`config.mk`:
```
export PLATFORM = ihp-sg13g2
export DESIGN_NAME = cook_sequencer
export DESIGN_NICKNAME = d
export VERILOG_FILES = /design/src/rtl/cook_sequencer.sv
export SDC_FILE = /design/constraint.sdc
export NUM_CORES = 1
export LEC_CHECK = 0
export BUFFER_PORTS_ARGS = -buffer_cell sg13g2_buf_2
export CORE_MARGIN = 24
export CORE_UTILIZATION = 63
export DETAILED_ROUTE_END_ITERATION = 10
export PLACE_DENSITY_LB_ADDON = 0.3
export SETUP_SLACK_MARGIN = 0.4
export SYNTH_ARGS = -nofsm -noshare
export SYNTH_HDL_FRONTEND = slang
export SYNTH_SLANG_ARGS = --single-unit
```
`constraint.sdc`:
```
create_clock -name clock -period 2.4 [get_ports clock]
set_input_delay 0.36 -clock clock [delete_from_list [all_inputs] [get_ports clock]]
set_output_delay 0.36 -clock clock [all_outputs]
set_load 0.05 [all_outputs]
```
`src/rtl/cook_sequencer.sv`:
```
// Multi-stage cooking program controller: stores programmed stages, loads each
// stage time into the countdown timer digit by digit, and duty-cycles the magnetron.
`timescale 1ns/1ps
module cook_sequencer #(
  parameter int STAGES     = 4,
  parameter int PWM_PERIOD = 10
) (
  input  logic                      clock,
  input  logic                      resetn,
  input  logic                      prog_we,
  input  logic [$clog2(STAGES)-1:0] prog_addr,
  input  logic [3:0]                prog_mins,
  input  logic [3:0]                prog_tens,
  input  logic [3:0]                prog_ones,
  input  logic [3:0]                prog_power,
  input  logic [$clog2(STAGES):0]   prog_len,
  input  logic                      start,
  input  logic                      abort,
  input  logic                      door_closed,
  input  logic                      timer_zero,
  output logic [3:0]                timer_number,
  output logic                      timer_loadn,
  output logic                      timer_clearn,
  output logic                      timer_enable,
  output logic                      mag_on,
  output logic                      busy,
  output logic                      paused,
  output logic [$clog2(STAGES)-1:0] stage,
  output logic                      done
);

  localparam int AW = $clog2(STAGES);
  localparam int LW = AW + 1;
  localparam int PW = (PWM_PERIOD > 1) ? $clog2(PWM_PERIOD) : 1;
  localparam logic [LW-1:0] STAGES_L = LW'(STAGES);
  localparam logic [PW-1:0] PWM_LAST = PW'(PWM_PERIOD - 1);

  typedef enum logic [3:0] {
    IDLE, CLEAR, LOAD_M, LOAD_T, LOAD_O, RUN, PAUSE, NEXT, DONE
  } state_t;

  state_t state, state_next;
  logic [3:0]    slot_mins  [STAGES];
  logic [3:0]    slot_tens  [STAGES];
  logic [3:0]    slot_ones  [STAGES];
  logic [3:0]    slot_power [STAGES];
  logic [LW-1:0] len;
  logic [PW-1:0] pwm_cnt;
  logic [3:0]    number_next;
  logic          abort_exit;
  logic          cur_zero;
  logic          last_stage;

  function automatic logic [3:0] clamp_digit(input logic [3:0] d, input logic [3:0] lim);
    return (d > lim) ? lim : d;
  endfunction

  function automatic logic [3:0] clamp_power(input logic [3:0] p);
    return (p > 4'd10) ? 4'd10 : p;
  endfunction

  assign cur_zero   = (slot_mins[stage] | slot_tens[stage] | slot_ones[stage]) == 4'd0;
  assign last_stage = {1'b0, stage} == (len - LW'(1));
  // Door gating is combinational so the magnetron drops in the same cycle the door opens
  assign mag_on     = door_closed && (state == RUN) && (32'(pwm_cnt) < 32'(slot_power[stage]));

  always_comb begin
    state_next = state;
    abort_exit = 1'b0;
    if (abort && (state != IDLE)) begin
      state_next = IDLE;
      abort_exit = 1'b1;
    end else begin
      case (state)
        IDLE:    if (start && door_closed && (prog_len != '0)) state_next = CLEAR;
        CLEAR:   state_next = LOAD_M;
        LOAD_M:  state_next = LOAD_T;
        LOAD_T:  state_next = LOAD_O;
        LOAD_O:  state_next = cur_zero ? NEXT : RUN;
        RUN: begin
          if (!door_closed)    state_next = PAUSE;
          else if (timer_zero) state_next = NEXT;
        end
        PAUSE:   if (start && door_closed) state_next = RUN;
        NEXT:    state_next = last_stage ? DONE : CLEAR;
        DONE:    state_next = IDLE;
        default: state_next = IDLE;
      endcase
    end
  end

  always_comb begin
    number_next = 4'd0;
    case (state_next)
      LOAD_M:  number_next = clamp_digit(slot_mins[stage], 4'd9);
      LOAD_T:  number_next = clamp_digit(slot_tens[stage], 4'd5);
      LOAD_O:  number_next = clamp_digit(slot_ones[stage], 4'd9);
      default: number_next = 4'd0;
    endcase
  end

  // Outputs are registered from the next state so they line up with the state register
  always_ff @(posedge clock or negedge resetn) begin
    if (!resetn) begin
      state        <= IDLE;
      timer_number <= 4'd0;
      timer_loadn  <= 1'b1;
      timer_clearn <= 1'b1;
      timer_enable <= 1'b0;
      busy         <= 1'b0;
      paused       <= 1'b0;
      done         <= 1'b0;
      stage        <= '0;
      len          <= '0;
      pwm_cnt      <= '0;
    end else begin
      state        <= state_next;
      timer_number <= number_next;
      timer_loadn  <= !(state_next inside {LOAD_M, LOAD_T, LOAD_O});
      timer_clearn <= !((state_next == CLEAR) || abort_exit);
      timer_enable <= (state_next == RUN);
      busy         <= (state_next != IDLE);
      paused       <= (state_next == PAUSE);
      done         <= (state_next == DONE);
      if (state_next == IDLE) begin
        stage <= '0;
      end else if ((state == IDLE) && (state_next == CLEAR)) begin
        stage <= '0;
        len   <= (prog_len > STAGES_L) ? STAGES_L : prog_len;
      end else if ((state == NEXT) && (state_next == CLEAR)) begin
        stage <= stage + AW'(1);
      end
      // PWM phase counts RUN cycles; PAUSE holds it so resuming keeps the duty phase
      if (state == LOAD_O) begin
        pwm_cnt <= '0;
      end else if (state == RUN) begin
        pwm_cnt <= (pwm_cnt == PWM_LAST) ? '0 : pwm_cnt + PW'(1);
      end
    end
  end

  always_ff @(posedge clock or negedge resetn) begin
    if (!resetn) begin
      for (int i = 0; i < STAGES; i++) begin
        slot_mins[i]  <= 4'd0;
        slot_tens[i]  <= 4'd0;
        slot_ones[i]  <= 4'd0;
        slot_power[i] <= 4'd0;
      end
    end else if (prog_we && (state == IDLE)) begin
      slot_mins[prog_addr]  <= prog_mins;
      slot_tens[prog_addr]  <= prog_tens;
      slot_ones[prog_addr]  <= prog_ones;
      slot_power[prog_addr] <= clamp_power(prog_power);
    end
  end

endmodule

```
==> reports/metrics.yaml, run 1 <==
setup_path:
  worstRegToRegCells: 9
  worstPathArrival_ps: 1490
  crit_type: "reg2out"
  cp_common_cell: "o21ai_1"
  crit_fanout: 5
  crit_required_ps: 2040
  crit_chain: "buf_4 > mux4_1 > a22oi_1 > a21oi_1 > o21ai_1 > o21ai_1 > and4_1 > buf_2"
  slowest_delay_ps: 260
  crit_path_start_kind: "flip-flop"
  cp-end-kind: "output pin"
  crit_slowest_cell: "mux4_1"
cts:
  cts-root-buf: "buf_4"
  numCtsBuffers: 17
  h-tree-depth: 4
  cts_tree: "done"
  clockBufferDepth: 2
  cts_hold_buf: 0
  path_clk_slew_ps: 40
  cts.sinks: 86
  cts_setup_buffers: 0
  clk_latency_ps: 340
floorplan:
  rows: 28
  num_io_pins: 41
  fp.dieH_um: 159.0
  fp.dieArea_sq_mm: 0.02529
  taps: 0
  fp.dieW_um: 159.0
  fp.coreArea_sq_mm: 0.01174
  start_util_pct: 66.17
global_routing:
  use_metal3_pct: 10.81
  grt_pass1_vias: 3164
  grtUsageTotal_pct: 7.144
  use_metal2_pct: 18.58
  metal4_usage_pct: 0.07013
  grt_pass1_wl_um: 21060
  grt-busiest-layer: "Metal2"
  antenna_found_initial: 0
  grt_max_degree: 17
  globalRouteOverflowTotal: 0
sta:
  fin_tns_setup_ps: 0
  worst_slew_pin_slew_ps: 511.8
  final_max_slew_viol_count: 0
  slew_headroom_pct: 79.59
  setup_viol: 0
  hold_viol_final: 0
  period_share_pct: 77.18
  fmax_mhz: 539.8
  skew_ps: 3.837
  rsz0062_at_grt: "false"
  min_period_ps: 1852
  drv_fanout: 1
pwr:
  clock_power_share_pct: 17.3
  sw_frac_of_total_pct: 22.91
  p_comb_share_pct: 22.8
  seqPwrFrac_pct: 59.9
  irDropWorstVdd_mv: 7.175
  power_density_mw_per_mm2: 598.4
  leakage_nw: 260.6
  switchingPower_mw: 1.166
  p_int_mw: 3.924
hold_path:
  hold_depth: 2
  holdCritPathClass: "in2reg"
placement:
  post-dp-hpwl_um: 9566
  io_buffers: 40
  placedCellCount: 407
  dpl-instance-area_sq_mm: 0.008054
  place.gp.congestion: 0.5196
routing:
  avgRoutedWirePerCell_um: 29.37
  vias: 2959
  firstDrtPassIters: 4
  wl_metal3_um: 5654
  drtAntennaViolNets: 0
  route.detailed.drc: 0
  viasPerCell: 6.818
  metal2_length_um: 6854
  drt_iter0_markers: 224
  metal4_length_um: 238
  wirelength_um: 12750
final_layout:
  final_cells: 434
  syn_to_final_growth_pct: 9.556
  design_area_sq_mm: 0.008508
  drive_gt1_share_pct: 15.90
  fillers: 489
  fin_nets: 454
  antenna_cells: 0
run_status:
  outcome: "complete, but fails checks"
  violations: "fanout limit"
synthesis:
  syn_area_sq_mm: 0.007766
  synth_nets: 384
  ys_warn_count: 1
  ys.flop_type: "dfrbpq_1"
  synth_cell_type_count: 37
  ys_seq_elements: 86
  syn_area_per_cell_sq_um: 21.81
  synth.yosys.seq_area_share_pct: 54.25
  synth_cells: 356
flow_run:
  maxCapViolations: 0
## worst paths after layout
check | startpoint | end | slack, ps
max | stage[0] | mag_on | 550
min | abort | done | 190
max reg2reg | stage[0] | timer_number[0] | 580
min reg2reg | slot_power[2] | slot_power[2] | 290
max in group asynchronous | resetn | slot_power[2] | 1420
min in group asynchronous | resetn | slot_mins[13] | 280
## cell usage in the layout, fill, tap and decap left out, types with 10 or more instances in the layout
| cell type | Yosys | final |
|---|---|---|
| mux2_1 | 54 | 54 |
| o21ai_1 | 28 | 28 |
| nor2_1 | 13 | 13 |
| nand2b_1 | 10 | 10 |
| inv_1 | 15 | 25 |
| buf_8 | 5 | 16 |
| nand2_1 | 29 | 29 |
| buf_2 | 8 | 41 |
| mux4_1 | 16 | 16 |
| buf_1 | 5 | 31 |
| dfrbpq_1 | 86 | 86 |
## metrics by stage
step	util [%]	setup slack (ps)	hold slack, ps	power [mW]
2_1_floorplan	-	700.2	262.2	3.948
3_3_place_gp	68.63	715.3	270.6	4.175
3_5_place_dp	68.63	619.9	276.9	4.203
4_1_cts	72.43	402.6	184.2	5.099
5_1_grt	72.50	411.7	177.1	5.333
6_report	72.50	547.6	190.7	5.091
## power groups by stage
stage	Clock (mW)	Sequential (mW)	Combinational (mW)
2_1_floorplan	0	3.02	0.929
3_3_place_gp	0	3.07	1.11
3_5_place_dp	0	3.06	1.14
4_1_cts	0.892	3.05	1.16
5_1_grt	0.950	3.10	1.28
6_report	0.883	3.05	1.16
## cells in the mapped netlist (2+ instances only)
library cell	n	area [sq um]
nand3b_1	3	38.10
a221oi_1	2	29.03
dfrbpq_1	86	4213
nor3_2	2	32.66
a21o_1	3	38.10
nand2b_1	10	90.72
nand3_1	8	72.58
mux4_1	16	609.6
a22oi_1	8	86.79
or2_1	6	54.43
and2_1	5	45.36
buf_4	3	43.55
nor3_1	9	81.65
buf_2	8	72.58
nand4_1	7	76.20
buf_8	5	117.9
nor2_1	13	94.35
mux2_1	54	979.8
buf_1	5	36.29
o21ai_1	28	254.0
nand2_1	29	210.5
mux2_2	3	59.88
xor2_1	3	43.55
nor2b_1	9	81.65
a21oi_1	5	45.36
inv_1	15	81.65
## registers in the layout (all words and copies together) (netlist names)
| signal | flops |
|---|---|
| timer_clearn | 1 |
| stage | 2 |
| timer_number | 4 |
| paused | 1 |
| done | 1 |
| timer_loadn | 1 |
| slot_mins | 16 |
| slot_tens | 16 |
| state | 3 |
| len | 3 |
| pwm_cnt | 4 |
| slot_ones | 16 |
| slot_power | 16 |
| busy | 1 |
| timer_enable | 1 |
## layout make-up
class | instances | area [sq um] | share of cell area, %
Sequential cell | 86 | 4213 | 49.52
Multi-Input combinational cell | 232 | 3148 | 37.00
Timing Repair Buffer | 73 | 611.5 | 7.187
Clock buffer | 17 | 391.9 | 4.607
Inverter | 16 | 88.91 | 1.045
Clock inverter | 10 | 54.43 | 0.6398
## cells by family (layout without fill, tap and decap cells)
group / count (synthesis) / count (layout) / share of synthesized area [%]
mux: 73 / 73 / 21.24
buf+inv: 38 / 116 / 5.210
simple gates: 109 / 109 / 12.71
flops: 86 / 86 / 54.25
xor+xnor: 4 / 4 / 0.7477
compound gates: 46 / 46 / 5.837
## worst max-delay path: cells and delay by family, from the launching register on
kind,cells,cell delay [ps]
flops,1,190
mux,1,260
compound gates,4,320
buf+inv,2,270
simple gates,1,110
## timing repair
item                                   CTS  global route
endpoints found under the hold margin    0             0
setup endpoints to repair                0             1
gates resized for setup                  0             2
## routing by layer
metal / part of all wire (%) / vias up
Metal5: 0 / -
Metal2: 54 / 1404
Metal3: 44 / 53
Metal1: - / 1502
Metal4: 1.9 / 0
Power figures use the tool's default switching activity.
==> inputs of run 2 (changes only) <==
--- a/config.mk
+++ b/config.mk
@@ -5,9 +5,10 @@
 export SDC_FILE = /design/constraint.sdc
 export NUM_CORES = 1
 export LEC_CHECK = 0
+export ABC_AREA = 1
 export BUFFER_PORTS_ARGS = -buffer_cell sg13g2_buf_2
 export CORE_MARGIN = 24
-export CORE_UTILIZATION = 63
+export CORE_UTILIZATION = 53
 export DETAILED_ROUTE_END_ITERATION = 10
 export PLACE_DENSITY_LB_ADDON = 0.3
 export SETUP_SLACK_MARGIN = 0.4
==> constraint.sdc (replaced) <==
create_clock -name clock -period 1.7 [get_ports clock]
set_input_delay 0.255 -clock clock [delete_from_list [all_inputs] [get_ports clock]]
set_output_delay 0.255 -clock clock [all_outputs]
set_load 0.05 [all_outputs]
==> reports/metrics.yaml, run 2 <==
run_status:
  outcome: "complete, but fails checks"  # unchanged
  violations: "fanout limit"  # unchanged
routing:
  route.detailed.drc: 0  # unchanged
  viasPerCell: 6.017  # was 6.818
  metal2_length_um: 8738  # was 6854 um
  avgRoutedWirePerCell_um: 23.85  # was 29.37 um
  metal4_length_um: 940  # was 238 um
  firstDrtPassIters: 5  # was 4
  drtAntennaViolNets: 0  # unchanged
  vias: 4266  # was 2959
  wl_metal3_um: 7213  # was 5654 um
  drt_iter0_markers: 296  # was 224
  wirelength_um: 16910  # was 12750 um
  top_layer: "Metal5"  # was Metal4
sta:
  setup_viol: 0  # unchanged
  drv_fanout: 1  # unchanged
  final_max_slew_viol_count: 0  # unchanged
  worst_slew_pin_slew_ps: 297.7  # was 511.8 ps
  skew_ps: 3.363  # was 3.837 ps
  fmax_mhz: 597.0
  fin_tns_setup_ps: 0  # unchanged
  period_share_pct: 98.53
  slew_headroom_pct: 88.13  # was 79.59%
  hold_viol_final: 0  # unchanged
  rsz0062_at_grt: "true"  # was false
  min_period_ps: 1675
floorplan:
  fp.dieW_um: 171.6  # was 159.0 um
  num_io_pins: 41  # unchanged
  fp.dieArea_sq_mm: 0.02945  # was 0.02529 sq mm
  start_util_pct: 54.27  # was 66.17%
  taps: 0  # unchanged
  fp.coreArea_sq_mm: 0.01492  # was 0.01174 sq mm
  fp.dieH_um: 171.6  # was 159.0 um
  rows: 32  # was 28
pwr:
  power_density_mw_per_mm2: 771.0  # was 598.4 mW/mm^2
  irDropWorstVdd_mv: 13.98  # was 7.175 mV
  fin_total_pwr_mw: 7.873  # was 5.091 mW
  leakage_nw: 373.0  # was 260.6 nW
final_layout:
  final_common_cell: "nand2_1"  # was dfrbpq_1
  seq_area_sq_mm: 0.004224  # was 0.004213 sq mm
  antenna_cells: 0  # unchanged
  syn_to_final_growth_pct: 26.10  # was 9.556%
  final_cell_mix: "nand2_1 (132), dfrbpq_1 (80), buf_1 (73)"  # was dfrbpq_1 (86), mux2_1 (54), buf_2 (41)
  multi_input_area_sq_mm: 0.003504  # was 0.003148 sq mm
  fin_nets: 729  # was 454
  final_cells: 709  # was 434
  drive_gt1_share_pct: 26.52  # was 15.90%
  fillers: 697  # was 489
setup_path:
  worstPathArrival_ps: 1420  # was 1490 ps
  rr_endpoint: "timer_enable"  # was timer_number[0]
  startpoint: "stage[0]"  # unchanged
  worstSetupEndpoint: "mag_on"  # unchanged
  rrSetupSlack_ps: 80  # was 580 ps
  crit_type: "reg2out"  # unchanged
  crit_required_ps: 1440  # was 2040 ps
  crit_path_start_kind: "flip-flop"  # unchanged
  cp-end-kind: "output pin"  # unchanged
  worstRegToRegCells: 17  # was 9
  crit_fanout: 3  # was 5
  r2r_start: "stage[0]"  # unchanged
global_routing:
  grt_pass1_wl_um: 25100  # was 21060 um
  antenna_found_initial: 0  # unchanged
  grt_pass1_vias: 4096  # was 3164
  globalRouteOverflowTotal: 0  # unchanged
  grtUsageTotal_pct: 7.400  # was 7.144%
  grt_max_degree: 17  # unchanged
synthesis:
  synth_top_cell_area_share_pct: 52.03  # was 54.25%
  yosys.area.top_type: "dfrbpq_1"  # unchanged
  ys.flop_type: "dfrbpq_1"  # unchanged
  synth_cells: 550  # was 356
  syn_area_per_cell_sq_um: 14.72  # was 21.81 sq um
  ys_warn_count: 1  # unchanged
  yosysMostFrequentCell: "nand2_1"  # was dfrbpq_1
  ys_top_cells_by_count: "nand2_1 (166), dfrbpq_1 (86), o21ai_1 (65)"  # was dfrbpq_1 (86), mux2_1 (54), nand2_1 (29)
  synth_cell_type_count: 29  # was 37
  ys_top_cells_by_area: "dfrbpq_1 (52%), nand2_1 (15%), o21ai_1 (7.3%)"  # was dfrbpq_1 (54%), mux2_1 (13%), mux4_1 (7.9%)
  synth_nets: 578  # was 384
  syn_area_sq_mm: 0.008098  # was 0.007766 sq mm
  synth.yosys.seq_area_share_pct: 52.03  # was 54.25%
  ys_seq_elements: 86  # unchanged
placement:
  post-dp-hpwl_um: 11620  # was 9566 um
  place.gp.congestion: 0.4828  # was 0.5196
  placedCellCount: 618  # was 407
  io_buffers: 40  # unchanged
cts:
  clockBufferDepth: 2  # unchanged
  cts.sinks: 86  # unchanged
  clk_latency_ps: 330  # was 340 ps
  cts_tree: "done"  # unchanged
  numCtsBuffers: 17  # unchanged
  path_clk_slew_ps: 30  # was 40 ps
  cts_hold_buf: 0  # unchanged
  h-tree-depth: 4  # unchanged
  cts-root-buf: "buf_4"  # unchanged
hold_path:
  min-delay-start: "prog_len[0]"  # was abort
  holdCritPathClass: "in2reg"  # unchanged
flow_run:
  maxCapViolations: 0  # unchanged
## run 2: changes by cell type after synthesis, moves of 20 or more
cell | previous run | this run
a21oi_1 | 5 | 26
inv_1 | 15 | 49
mux2_1 | 54 | 6
nand2_1 | 29 | 166
nand3_1 | 8 | 35
nor2_1 | 13 | 33
o21ai_1 | 28 | 65
## run 2: how the worst min path moves through the flow
stage                         to  slack (ps)  depth (start not counted)
detailed placement  slot_ones[9]         280                          2
CTS                       len[1]          90                          3
global placement    slot_ones[8]         280                          2
global route              len[1]          90                          3
floorplan           slot_mins[8]         270                          2
finish                    len[0]         110                          3
## run 2: logic make-up after synthesis
family	synth area share, %
AO/OA/AOI/OAI	11.27
XOR/XNOR	0.1793
buffers and inverters	7.753
flip-flops	52.03
multiplexers	1.344
AND/OR/NAND/NOR	27.43
## run 2: final cells by class
type	instances	share of cell area, %
clock buffer	17	3.838
clock inverter	10	0.5331
inverter	55	3.145
multi-input combinational	384	34.31
sequential	86	41.36
timing repair buffer	157	16.81
## run 2: what timing repair did
action / CTS / global route
gates resized for setup: 47 / 72
pin swaps: 21 / 24
setup buffers: 31 / 33
endpoints found under the hold margin: 0 / 0
endpoints found under the setup margin: 56 / 76
cloned: 0 / 0
## run 2: metal layers
metal	up-vias	track usage (%)
Metal1	2152	-
Metal2	1950	18.42
Metal3	162	11.72
Metal4	2	0.2314
Metal5	-	0
## run 2: report_power, final
| part | switching (mW) | internal, mW |
|---|---|---|
| Clock | 0.516 | 0.727 |
| Combinational | 1.34 | 0.966 |
| Sequential | 0.344 | 3.98 |
## run 2: critical path, cell delays in order (launching register included)
cell      delay, ps
dfrbpq_2        240
buf_8           100
a21oi_1          60
a22oi_1         110
buf_2           110
nand2_1          60
nand4_1          70
nor3_2           50
nor4_2          140
buf_8           140
## run 2: per-stage QoR
stage                     setup WS, ps  instance area (sq um)  util [%]  hold WS, ps
after global routing            -84.17                  10210     68.43        88.73
after floorplan                  108.7                   8246         -        268.0
final                            24.99                  10210     68.43        106.6
after global placement           210.1                   8618     57.76        278.3
after detailed placement         178.9                   8618     57.76        281.7
after CTS                        40.31                   9631     64.54        87.87
